### src/rtl/led_display_pwm_gen_multi_pkg.sv
// Shared types and helpers for the multi-channel LED PWM generator.
package led_display_package;

  localparam int unsigned DEFAULT_BIT_W = 8;

  typedef logic [DEFAULT_BIT_W-1:0] duty_t;

  // Clocks per counter tick. Never returns less than 1, so a fast PWM_FREQ cannot stall the counter.
  function automatic int unsigned pwm_div_calc(input longint unsigned sys_clk,
                                               input longint unsigned pwm_freq,
                                               input int unsigned     bit_w);
    longint unsigned den;
    longint unsigned quo;
    den = pwm_freq << bit_w;
    if (den == 64'd0) begin
      return 32'd1;
    end
    quo = sys_clk / den;
    return (quo == 64'd0) ? 32'd1 : 32'(quo);
  endfunction

endpackage

### src/rtl/led_display_pwm_gen_multi_tick_gen.sv
// Prescaler: one-clock tick every DIV clocks while enabled, held at 0 otherwise.
module led_pwm_tick_gen
  import led_display_package::*;
#(
  parameter int unsigned SYS_CLK_FREQ = 100_000_000,
  parameter int unsigned PWM_FREQ     = 20_480,
  parameter int unsigned BIT_W        = 8,
  parameter int unsigned SIMULATION   = 0
) (
  input  logic clk_in,
  input  logic n_reset_in,
  input  logic enable_in,
  output logic tick_out
);

  localparam int unsigned DIV     = (SIMULATION != 0) ? 32'd1 :
                                    pwm_div_calc(64'(SYS_CLK_FREQ), 64'(PWM_FREQ), BIT_W);
  localparam int unsigned PRE_W   = (DIV > 1) ? $clog2(DIV) : 1;
  localparam logic [PRE_W-1:0] PRE_MAX = PRE_W'(DIV - 1);

  logic [PRE_W-1:0] pre_q;
  logic [PRE_W-1:0] pre_d;

  always_comb begin
    pre_d    = pre_q;
    tick_out = 1'b0;
    if (!enable_in) begin
      pre_d = '0;
    end else if (pre_q == PRE_MAX) begin
      pre_d    = '0;
      tick_out = 1'b1;
    end else begin
      pre_d = pre_q + 1'b1;
    end
  end

  always_ff @(posedge clk_in or negedge n_reset_in) begin
    if (!n_reset_in) begin
      pre_q <= '0;
    end else begin
      pre_q <= pre_d;
    end
  end

endmodule

### src/rtl/led_display_pwm_gen_multi.sv
// Multi-channel PWM generator with a shared period counter and boundary-committed duty updates.
// Optional macro LED_PWM_PHASE_STAGGER_EN spreads channel rising edges across the period.
module led_display_pwm_gen_multi
  import led_display_package::*;
#(
  parameter int unsigned SYS_CLK_FREQ = 100_000_000,
  parameter int unsigned PWM_FREQ     = 20_480,
  parameter int unsigned BIT_W        = 8,
  parameter int unsigned NUM_CH       = 3,
  parameter int unsigned SIMULATION   = 0
) (
  input  logic                    clk_in,
  input  logic                    n_reset_in,
  input  logic                    enable_in,
  input  logic [NUM_CH*BIT_W-1:0] colour_in,
  input  logic                    colour_valid_in,
  output logic                    colour_ready_out,
  output logic                    period_start_out,
  output logic [NUM_CH-1:0]       pwm_colour_out
);

  typedef logic [BIT_W-1:0] ch_duty_t;

  localparam ch_duty_t CNT_MAX = '1;

`ifdef LED_PWM_PHASE_STAGGER_EN
  function automatic ch_duty_t ch_offset(input int unsigned ch);
    return BIT_W'((64'(ch) << BIT_W) / 64'(NUM_CH));
  endfunction
`endif

  logic                    en_q;
  ch_duty_t                cnt_q,        cnt_d;
  logic [NUM_CH*BIT_W-1:0] active_q,     active_d;
  logic [NUM_CH*BIT_W-1:0] pend_q,       pend_d;
  logic                    pend_flag_q,  pend_flag_d;
  logic                    pstart_q,     pstart_d;
  logic [NUM_CH-1:0]       pwm_q,        pwm_d;

  logic     run;
  logic     tick;
  logic     boundary;
  logic     xfer;
  logic     commit;
  ch_duty_t phase;

  // The first enabled cycle is the period-start cycle, so counting begins one clock after enable rises.
  assign run = enable_in & en_q;

  led_pwm_tick_gen #(
    .SYS_CLK_FREQ (SYS_CLK_FREQ),
    .PWM_FREQ     (PWM_FREQ),
    .BIT_W        (BIT_W),
    .SIMULATION   (SIMULATION)
  ) u_tick_gen (
    .clk_in     (clk_in),
    .n_reset_in (n_reset_in),
    .enable_in  (run),
    .tick_out   (tick)
  );

  always_comb begin
    boundary = tick & (cnt_q == CNT_MAX);
    xfer     = colour_valid_in & ~pend_flag_q;
    // A transfer can only land while nothing is pending, so it never commits on the boundary it arrives on.
    commit   = pend_flag_q & (boundary | ~enable_in);

    cnt_d = cnt_q;
    if (!run) begin
      cnt_d = '0;
    end else if (tick) begin
      cnt_d = cnt_q + 1'b1;
    end

    pend_d      = xfer ? colour_in : pend_q;
    pend_flag_d = xfer | (pend_flag_q & ~commit);
    active_d    = commit ? pend_q : active_q;
    pstart_d    = enable_in & (~en_q | boundary);

    phase = cnt_q;
    pwm_d = '0;
    for (int i = 0; i < NUM_CH; i++) begin
`ifdef LED_PWM_PHASE_STAGGER_EN
      phase = cnt_q - ch_offset(i);
`else
      phase = cnt_q;
`endif
      pwm_d[i] = run & (phase < active_q[i*BIT_W +: BIT_W]);
    end
  end

  always_ff @(posedge clk_in or negedge n_reset_in) begin
    if (!n_reset_in) begin
      en_q        <= 1'b0;
      cnt_q       <= '0;
      active_q    <= '0;
      pend_q      <= '0;
      pend_flag_q <= 1'b0;
      pstart_q    <= 1'b0;
      pwm_q       <= '0;
    end else begin
      en_q        <= enable_in;
      cnt_q       <= cnt_d;
      active_q    <= active_d;
      pend_q      <= pend_d;
      pend_flag_q <= pend_flag_d;
      pstart_q    <= pstart_d;
      pwm_q       <= pwm_d;
    end
  end

  assign colour_ready_out = ~pend_flag_q;
  assign period_start_out = pstart_q;
  assign pwm_colour_out   = pwm_q;

endmodule

### config.mk
export PLATFORM = asap7
export DESIGN_NAME = led_display_pwm_gen_multi
export DESIGN_NICKNAME = d
export VERILOG_FILES = /design/src/rtl/led_display_pwm_gen_multi_pkg.sv /design/src/rtl/led_display_pwm_gen_multi_tick_gen.sv /design/src/rtl/led_display_pwm_gen_multi.sv
export SDC_FILE = /design/constraint.sdc
export NUM_CORES = 1
export LEC_CHECK = 0
export ABC_AREA = 1
export BUFFER_PORTS_ARGS = -buffer_cell BUFx2_ASAP7_75t_R
export CAP_MARGIN = 20
export CORE_MARGIN = 1.5
export CORE_UTILIZATION = 61
export CORNER = TC
export CTS_CLUSTER_SIZE = 14
export DETAILED_ROUTE_END_ITERATION = 10
export GPL_TIMING_DRIVEN = 0
export PLACE_DENSITY = 0.82
export SYNTH_ARGS = -nofsm -noshare
export SYNTH_HDL_FRONTEND = slang
export SYNTH_SLANG_ARGS = --single-unit
### constraint.sdc
# times in ps, capacitances in fF
create_clock -name clk_in -period 370 [get_ports clk_in]
set_clock_uncertainty 20 [all_clocks]
set_input_delay 92.5 -clock clk_in [delete_from_list [all_inputs] [get_ports clk_in]]
set_output_delay 92.5 -clock clk_in [all_outputs]
set_load 2 [all_outputs]
After elaboration in Yosys (flattened, before gate mapping)
Cells that the tools add are included.
Storage, ports and cells
  output and inout port bits: 5
  register bits after elaboration: 67
  bits of input ports: 28
Operators by class
  equal/unequal tests: 3
  $lt $le $gt $ge: 3
  add/subtract/negate cells: 2
  mux-type cells: 6
  bitwise logic cells: 16
Operator list (count)
  $lt A8 B8 Y1: 3
  $mux W8: 2
  $mux W5: 2
  $and A1 B1 Y1: 9
  $add A8 B1 Y8 const B: 1
  $eq A8 B8 Y1 const B: 1
  $add A5 B1 Y5 const B: 1
  $eq A5 B5 Y1 const B: 1
  $not A1 Y1: 4
  $or A1 B1 Y1: 3
  $mux W1: 2
  $ne A2 B1 Y1 const B: 1

Depth between registers and ports, before layout
  depth in word-level cells: 9
  mapped depth: 9
  gate-level depth less buffers: 8

By module
A second synthesis with hierarchy kept.
Unflattened totals
  cells, all modules: 403
  area, all modules: 58.903 um2
Modules (own cells, without submodules)
  led_display_pwm_gen_multi: times used 1, cells an instance 374, area each 54.500 um2
  led_pwm_tick_gen: times used 1, cells an instance 29, area each 4.403 um2

Worst setup path before layout
Ideal clock, no wire load.
  path kind: input to register
  start: input enable_in
  end: register active_q[10]
  stages on the path: 9
  buffers on the path: 2
  setup slack: 73.9 ps
  arrival: 253.4 ps
  setup time: 22.7 ps
  path through: INVx2 > NOR2x2 > INVx4 > NOR3x2 > AOI21x1 > BUFx6f > BUFx12f > NOR3x1 > NOR2x2
Between the ends
  cells in the longest elaborated chain, start to end: 5
  elaborated cells on any way between the ends: 6
  those cells by class: 1 x mux; 5 x bitwise
RTL lines
  from (decl): RTL line led_display_pwm_gen_multi.sv:14  | input logic enable_in,
  $and A1 B1 Y1: RTL line led_display_pwm_gen_multi.sv:48  | assign run = enable_in & en_q;
  $mux W1: RTL line led_display_pwm_gen_multi_tick_gen.sv:27  | if (!enable_in) begin
  $and A1 B1 Y1: RTL line led_display_pwm_gen_multi.sv:63  | boundary = tick & (cnt_q == CNT_MAX);
  $or A1 B1 Y1 *: RTL line led_display_pwm_gen_multi.sv:66  | commit = pend_flag_q & (boundary | ~enable_in);
  $and A1 B1 Y1 *: RTL line led_display_pwm_gen_multi.sv:66
  to (signal assigned): RTL line led_display_pwm_gen_multi.sv:104  | active_q <= active_d;
  to (decl): RTL line led_display_pwm_gen_multi.sv:34  | logic [NUM_CH*BIT_W-1:0] active_q, active_d;
Mark *: on every way between the ends. The rest lies on a longest branch, timed or not.
A chain may end at the register's enable or synchronous reset.

Final worst setup path
  start: register cnt_q[4]
  end: register active_q[7]
Between the ends
  cells in the longest elaborated chain, start to end: 4
RTL lines
  from (decl): RTL line led_display_pwm_gen_multi.sv:33  | ch_duty_t cnt_q, cnt_d;
  from (signal assigned): RTL line led_display_pwm_gen_multi.sv:103  | cnt_q <= cnt_d;
  $eq A8 B8 Y1: RTL line led_display_pwm_gen_multi.sv:63
  $and A1 B1 Y1: RTL line led_display_pwm_gen_multi.sv:63
  $or A1 B1 Y1: RTL line led_display_pwm_gen_multi.sv:66
  $and A1 B1 Y1: RTL line led_display_pwm_gen_multi.sv:66
No other way between the ends.

==> run_summary.xml <==
<?xml version="1.0" encoding="UTF-8"?>
<metrics>
  <group name="setup_path">
    <metric name="critPathRequiredTime" unit="ps">396</metric>
    <metric name="r2r_slack" unit="ps">55</metric>
    <metric name="endpoint_kind" unit="">flop</metric>
    <metric name="reg2regPathDepth" unit="">8</metric>
    <metric name="r2r_start" unit="">cnt_q[4]$_DFFE_PN0P_</metric>
    <metric name="crit_path_start" unit="">cnt_q[4]$_DFFE_PN0P_</metric>
    <metric name="critPathArrivalTime" unit="ps">341</metric>
    <metric name="critical_path.reg2reg.endpoint" unit="">active_q[7]$_DFFE_PN0P_</metric>
    <metric name="critical_path.startpoint_type" unit="">flop</metric>
    <metric name="path_max_fanout" unit="">10</metric>
    <metric name="timing.critical_path.to" unit="">active_q[7]$_DFFE_PN0P_</metric>
    <metric name="crit_type" unit="">reg2reg</metric>
  </group>
  <group name="final_layout">
    <metric name="layout-area-overhead-vs-synth" unit="%">15.4</metric>
    <metric name="seqCellArea" unit="µm²">25.4</metric>
    <metric name="fillerInstances" unit="">483</metric>
    <metric name="multiInputGateArea" unit="µm²">27.6</metric>
    <metric name="final_design_area_no_fill" unit="µm²">68.2</metric>
    <metric name="drive_above_1_share" unit="%">28.0</metric>
    <metric name="fin_util" unit="%">71.4</metric>
    <metric name="nNetsFinal" unit="">538</metric>
    <metric name="most-common-layout-cells" unit="">DFFASRHQNx1_ASAP7_75t_R, TIEHIx1_ASAP7_75t_R, INVx1_ASAP7_75t_R</metric>
    <metric name="antennaDiodeCount" unit="">0</metric>
    <metric name="layoutNonFillerInstCount" unit="">587</metric>
  </group>
  <group name="floorplan">
    <metric name="die_w" unit="µm">12.8</metric>
    <metric name="die_area" unit="µm²">165</metric>
    <metric name="floorplan.initialDensity" unit="%">61.9</metric>
    <metric name="die-height" unit="µm">12.8</metric>
    <metric name="core_area" unit="µm²">95.5</metric>
    <metric name="row_count" unit="">36</metric>
    <metric name="ios" unit="">33</metric>
  </group>
  <group name="detailed_routing">
    <metric name="firstDrtPassIters" unit="">3</metric>
    <metric name="first_iter_violations" unit="">74</metric>
    <metric name="maxUsedRoutingLayer" unit="">M5</metric>
    <metric name="route.m3.wl" unit="µm">462</metric>
    <metric name="route.vias.total" unit="">3503</metric>
    <metric name="totalWireLength" unit="µm">891</metric>
    <metric name="drc_errors" unit="">0</metric>
    <metric name="via_per_inst" unit="">5.97</metric>
    <metric name="route.layer.m2.wl" unit="µm">336</metric>
    <metric name="dr_wl_m4" unit="µm">65</metric>
    <metric name="wire_length_per_cell_after_detailed_routing" unit="µm">1.52</metric>
    <metric name="drtAntennaViolNets" unit="">0</metric>
  </group>
  <group name="clock_tree">
    <metric name="numClockSinks" unit="">67</metric>
    <metric name="number_of_cells_upsized_or_downsized_after_cts" unit="">0</metric>
    <metric name="post_cts_hold_buffer_count" unit="">0</metric>
    <metric name="h_tree_depth_reported_by_cts" unit="">3</metric>
    <metric name="clkSlewWorstSetupHoldPaths" unit="ps">36</metric>
    <metric name="number_of_post_cts_setup_repair_buffers" unit="">0</metric>
    <metric name="tritoncts" unit="">built</metric>
    <metric name="clkLatencyLatePin" unit="ps">66</metric>
    <metric name="clock-root-buffer" unit="">BUFx2_ASAP7_75t_R</metric>
    <metric name="cts_inserted_buffers" unit="">9</metric>
    <metric name="cts-root-to-sink-buffers" unit="">2</metric>
  </group>
  <group name="synthesis">
    <metric name="postSynthAreaPerCell" unit="µm²">0.148</metric>
    <metric name="synthesis.area" unit="µm²">59.1</metric>
    <metric name="post_synth_inst_count" unit="">399</metric>
    <metric name="synth-simple-area-share" unit="%">26.9</metric>
    <metric name="post_synth_num_cell_types" unit="">34</metric>
    <metric name="yosys.area_share.adder" unit="%">1.55</metric>
    <metric name="synth.ff_latch_count" unit="">67</metric>
    <metric name="dominant_combinational_cell_family_by_area_after_synthesis" unit="">simple AND/OR/NAND/NOR gates</metric>
    <metric name="synth-compound-area-share" unit="%">15.3</metric>
    <metric name="yosys_most_used_dff" unit="">DFFASRHQNx1_ASAP7_75t_R</metric>
    <metric name="async_reset_ff_share" unit="%">100</metric>
    <metric name="ys.warnings.count" unit="">1</metric>
    <metric name="synth_xor_area_share" unit="%">2.98</metric>
    <metric name="synth.yosys.seq_area_share" unit="%">43.0</metric>
  </group>
  <group name="timing">
    <metric name="grt_setup_unrepaired" unit="">no</metric>
    <metric name="tightest_slew" unit="ps">97.8</metric>
    <metric name="setup_viol" unit="">0</metric>
    <metric name="timing_max_transition_violations_final" unit="">0</metric>
    <metric name="fin_crit_sh" unit="%">85.1</metric>
    <metric name="report.final.hold_viol_count" unit="">0</metric>
    <metric name="post-route-min-period" unit="ps">315</metric>
    <metric name="summed_negative_setup_slack_over_all_endpoints" unit="ps">0</metric>
    <metric name="timing.fmax" unit="MHz">3180</metric>
    <metric name="slew_headroom" unit="%">69.4</metric>
  </group>
  <group name="global_routing">
    <metric name="gr-total-overflow" unit="">0</metric>
    <metric name="wire_length_of_the_first_global_routing_pass" unit="µm">1530</metric>
    <metric name="pin_count_of_the_biggest_net_entering_global_routing" unit="">68</metric>
    <metric name="grt_pass1_vias" unit="">3387</metric>
    <metric name="global_route.usage.total" unit="%">7.11</metric>
  </group>
  <group name="run">
    <metric name="max_cap_viols" unit="">0</metric>
  </group>
  <group name="worst_hold_path">
    <metric name="holdCritPathClass" unit="">in2reg</metric>
  </group>
  <group name="place">
    <metric name="dpl_cells" unit="">569</metric>
    <metric name="final_hpwl_from_detailed_placement" unit="µm">704</metric>
    <metric name="routability_congestion" unit="">0.512</metric>
    <metric name="placed_cell_area" unit="µm²">66.4</metric>
    <metric name="portBuffers" unit="">32</metric>
  </group>
  <group name="power">
    <metric name="vdd_drop_max" unit="V">0.00255</metric>
    <metric name="p_leak" unit="nW">43.3</metric>
    <metric name="power_density" unit="nW/µm²">8800</metric>
  </group>
  <group name="outcome">
    <metric name="run_status" unit="">finished clean</metric>
  </group>
</metrics>
## synthesized netlist by cell type (4+ instances only)
cell                     number  share of area, %
NAND2x1_ASAP7_75t_R          21               3.1
MAJx2_ASAP7_75t_R             7               1.6
BUFx2_ASAP7_75t_R             7              0.86
NOR3x1_ASAP7_75t_R           27               7.3
AO21x1_ASAP7_75t_R           28               4.1
OAI21x1_ASAP7_75t_R           8               1.6
OA21x2_ASAP7_75t_R           11               1.9
BUFx6f_ASAP7_75t_R            7               1.7
NOR2x1_ASAP7_75t_R           42               6.2
NOR2x2_ASAP7_75t_R           26               6.4
AND3x1_ASAP7_75t_R            8               1.2
INVx2_ASAP7_75t_R             6              0.59
DFFASRHQNx1_ASAP7_75t_R      67                43
INVx1_ASAP7_75t_R            64               4.7
XOR2x2_ASAP7_75t_R            8               2.2
AND2x2_ASAP7_75t_R            4              0.59
AOI21x1_ASAP7_75t_R          31               6.1
## cell families after synthesis
family / after synthesis
flip-flops: 67
XOR/XNOR: 11
other: 1
buffers and inverters: 93
AND/OR/NAND/NOR: 135
AO/OA/AOI/OAI: 85
adder cells (fa/ha/maj): 7
## cell type report
type | instances | share of cell area, %
Sequential cell | 67 | 37.2
Multi-Input combinational cell | 238 | 40.5
Tie cell | 67 | 4.29
Buffer | 21 | 3.97
Tap cell | 72 | 3.08
Timing Repair Buffer | 34 | 4.27
Clock inverter | 6 | 0.726
Inverter | 72 | 4.87
Clock buffer | 10 | 1.07
## worst max-delay path: stages (launching register included)
cell	delay (ps)
DFFASRHQNx1_ASAP7_75t_R	96
NOR2x2_ASAP7_75t_R	24
NAND2x2_ASAP7_75t_R	16
NOR2x2_ASAP7_75t_R	15
NAND2x2_ASAP7_75t_R	11
OAI21x1_ASAP7_75t_R	40
BUFx6f_ASAP7_75t_R	37
AOI21x1_ASAP7_75t_R	16
NOR2x2_ASAP7_75t_R	12
## power breakdown
part           internal [mW]  switching (mW)  total (mW)
clock                 0.0348          0.0825       0.117
sequential             0.231          0.0333       0.265
combinational         0.0955           0.123       0.219
total                  0.362           0.239       0.600
## layer usage
layer	global-route usage (%)	up-vias
M3	15.0	151
M7	0	-
M5	2.25	0
M2	15.2	1924
M6	0	0
M4	2.26	28
M1	-	1400
## per-stage QoR
| stage | worst slack, ps | hold slack [ps] | power, mW |
|---|---|---|---|
| after floorplan | 73.9 | 49.0 | 0.460 |
| after detailed placement | 23.9 | 52.5 | 0.489 |
| after global placement | 24.6 | 51.7 | 0.483 |
| after CTS | 56.3 | 7.76 | 0.601 |
| after global routing | 45.3 | 3.06 | 0.623 |
| final | 55.2 | 8.48 | 0.600 |
## how the worst min path moves through the flow
stage                               to  slack [ps]                     from  cells past startpoint
6_report                en_q$_DFF_PN0_           8                enable_in                      1
5_1_grt                 en_q$_DFF_PN0_           3                enable_in                      1
4_1_cts                 en_q$_DFF_PN0_           8                enable_in                      1
3_5_place_dp   active_q[0]$_DFFE_PN0P_          52  active_q[0]$_DFFE_PN0P_                      3
3_3_place_gp   active_q[0]$_DFFE_PN0P_          52  active_q[0]$_DFFE_PN0P_                      3
2_1_floorplan  active_q[0]$_DFFE_PN0P_          49  active_q[0]$_DFFE_PN0P_                      3
## registers in the layout, indices dropped and copies added, names as in the netlist
register	count
active_q	24
pend_q	24
cnt_q	8
u_tick_gen.pre_q	5
pwm_colour_out	3
en_q	1
pend_flag_q	1
period_start_out	1
Note: power is estimated with default switching activity, not from simulation.
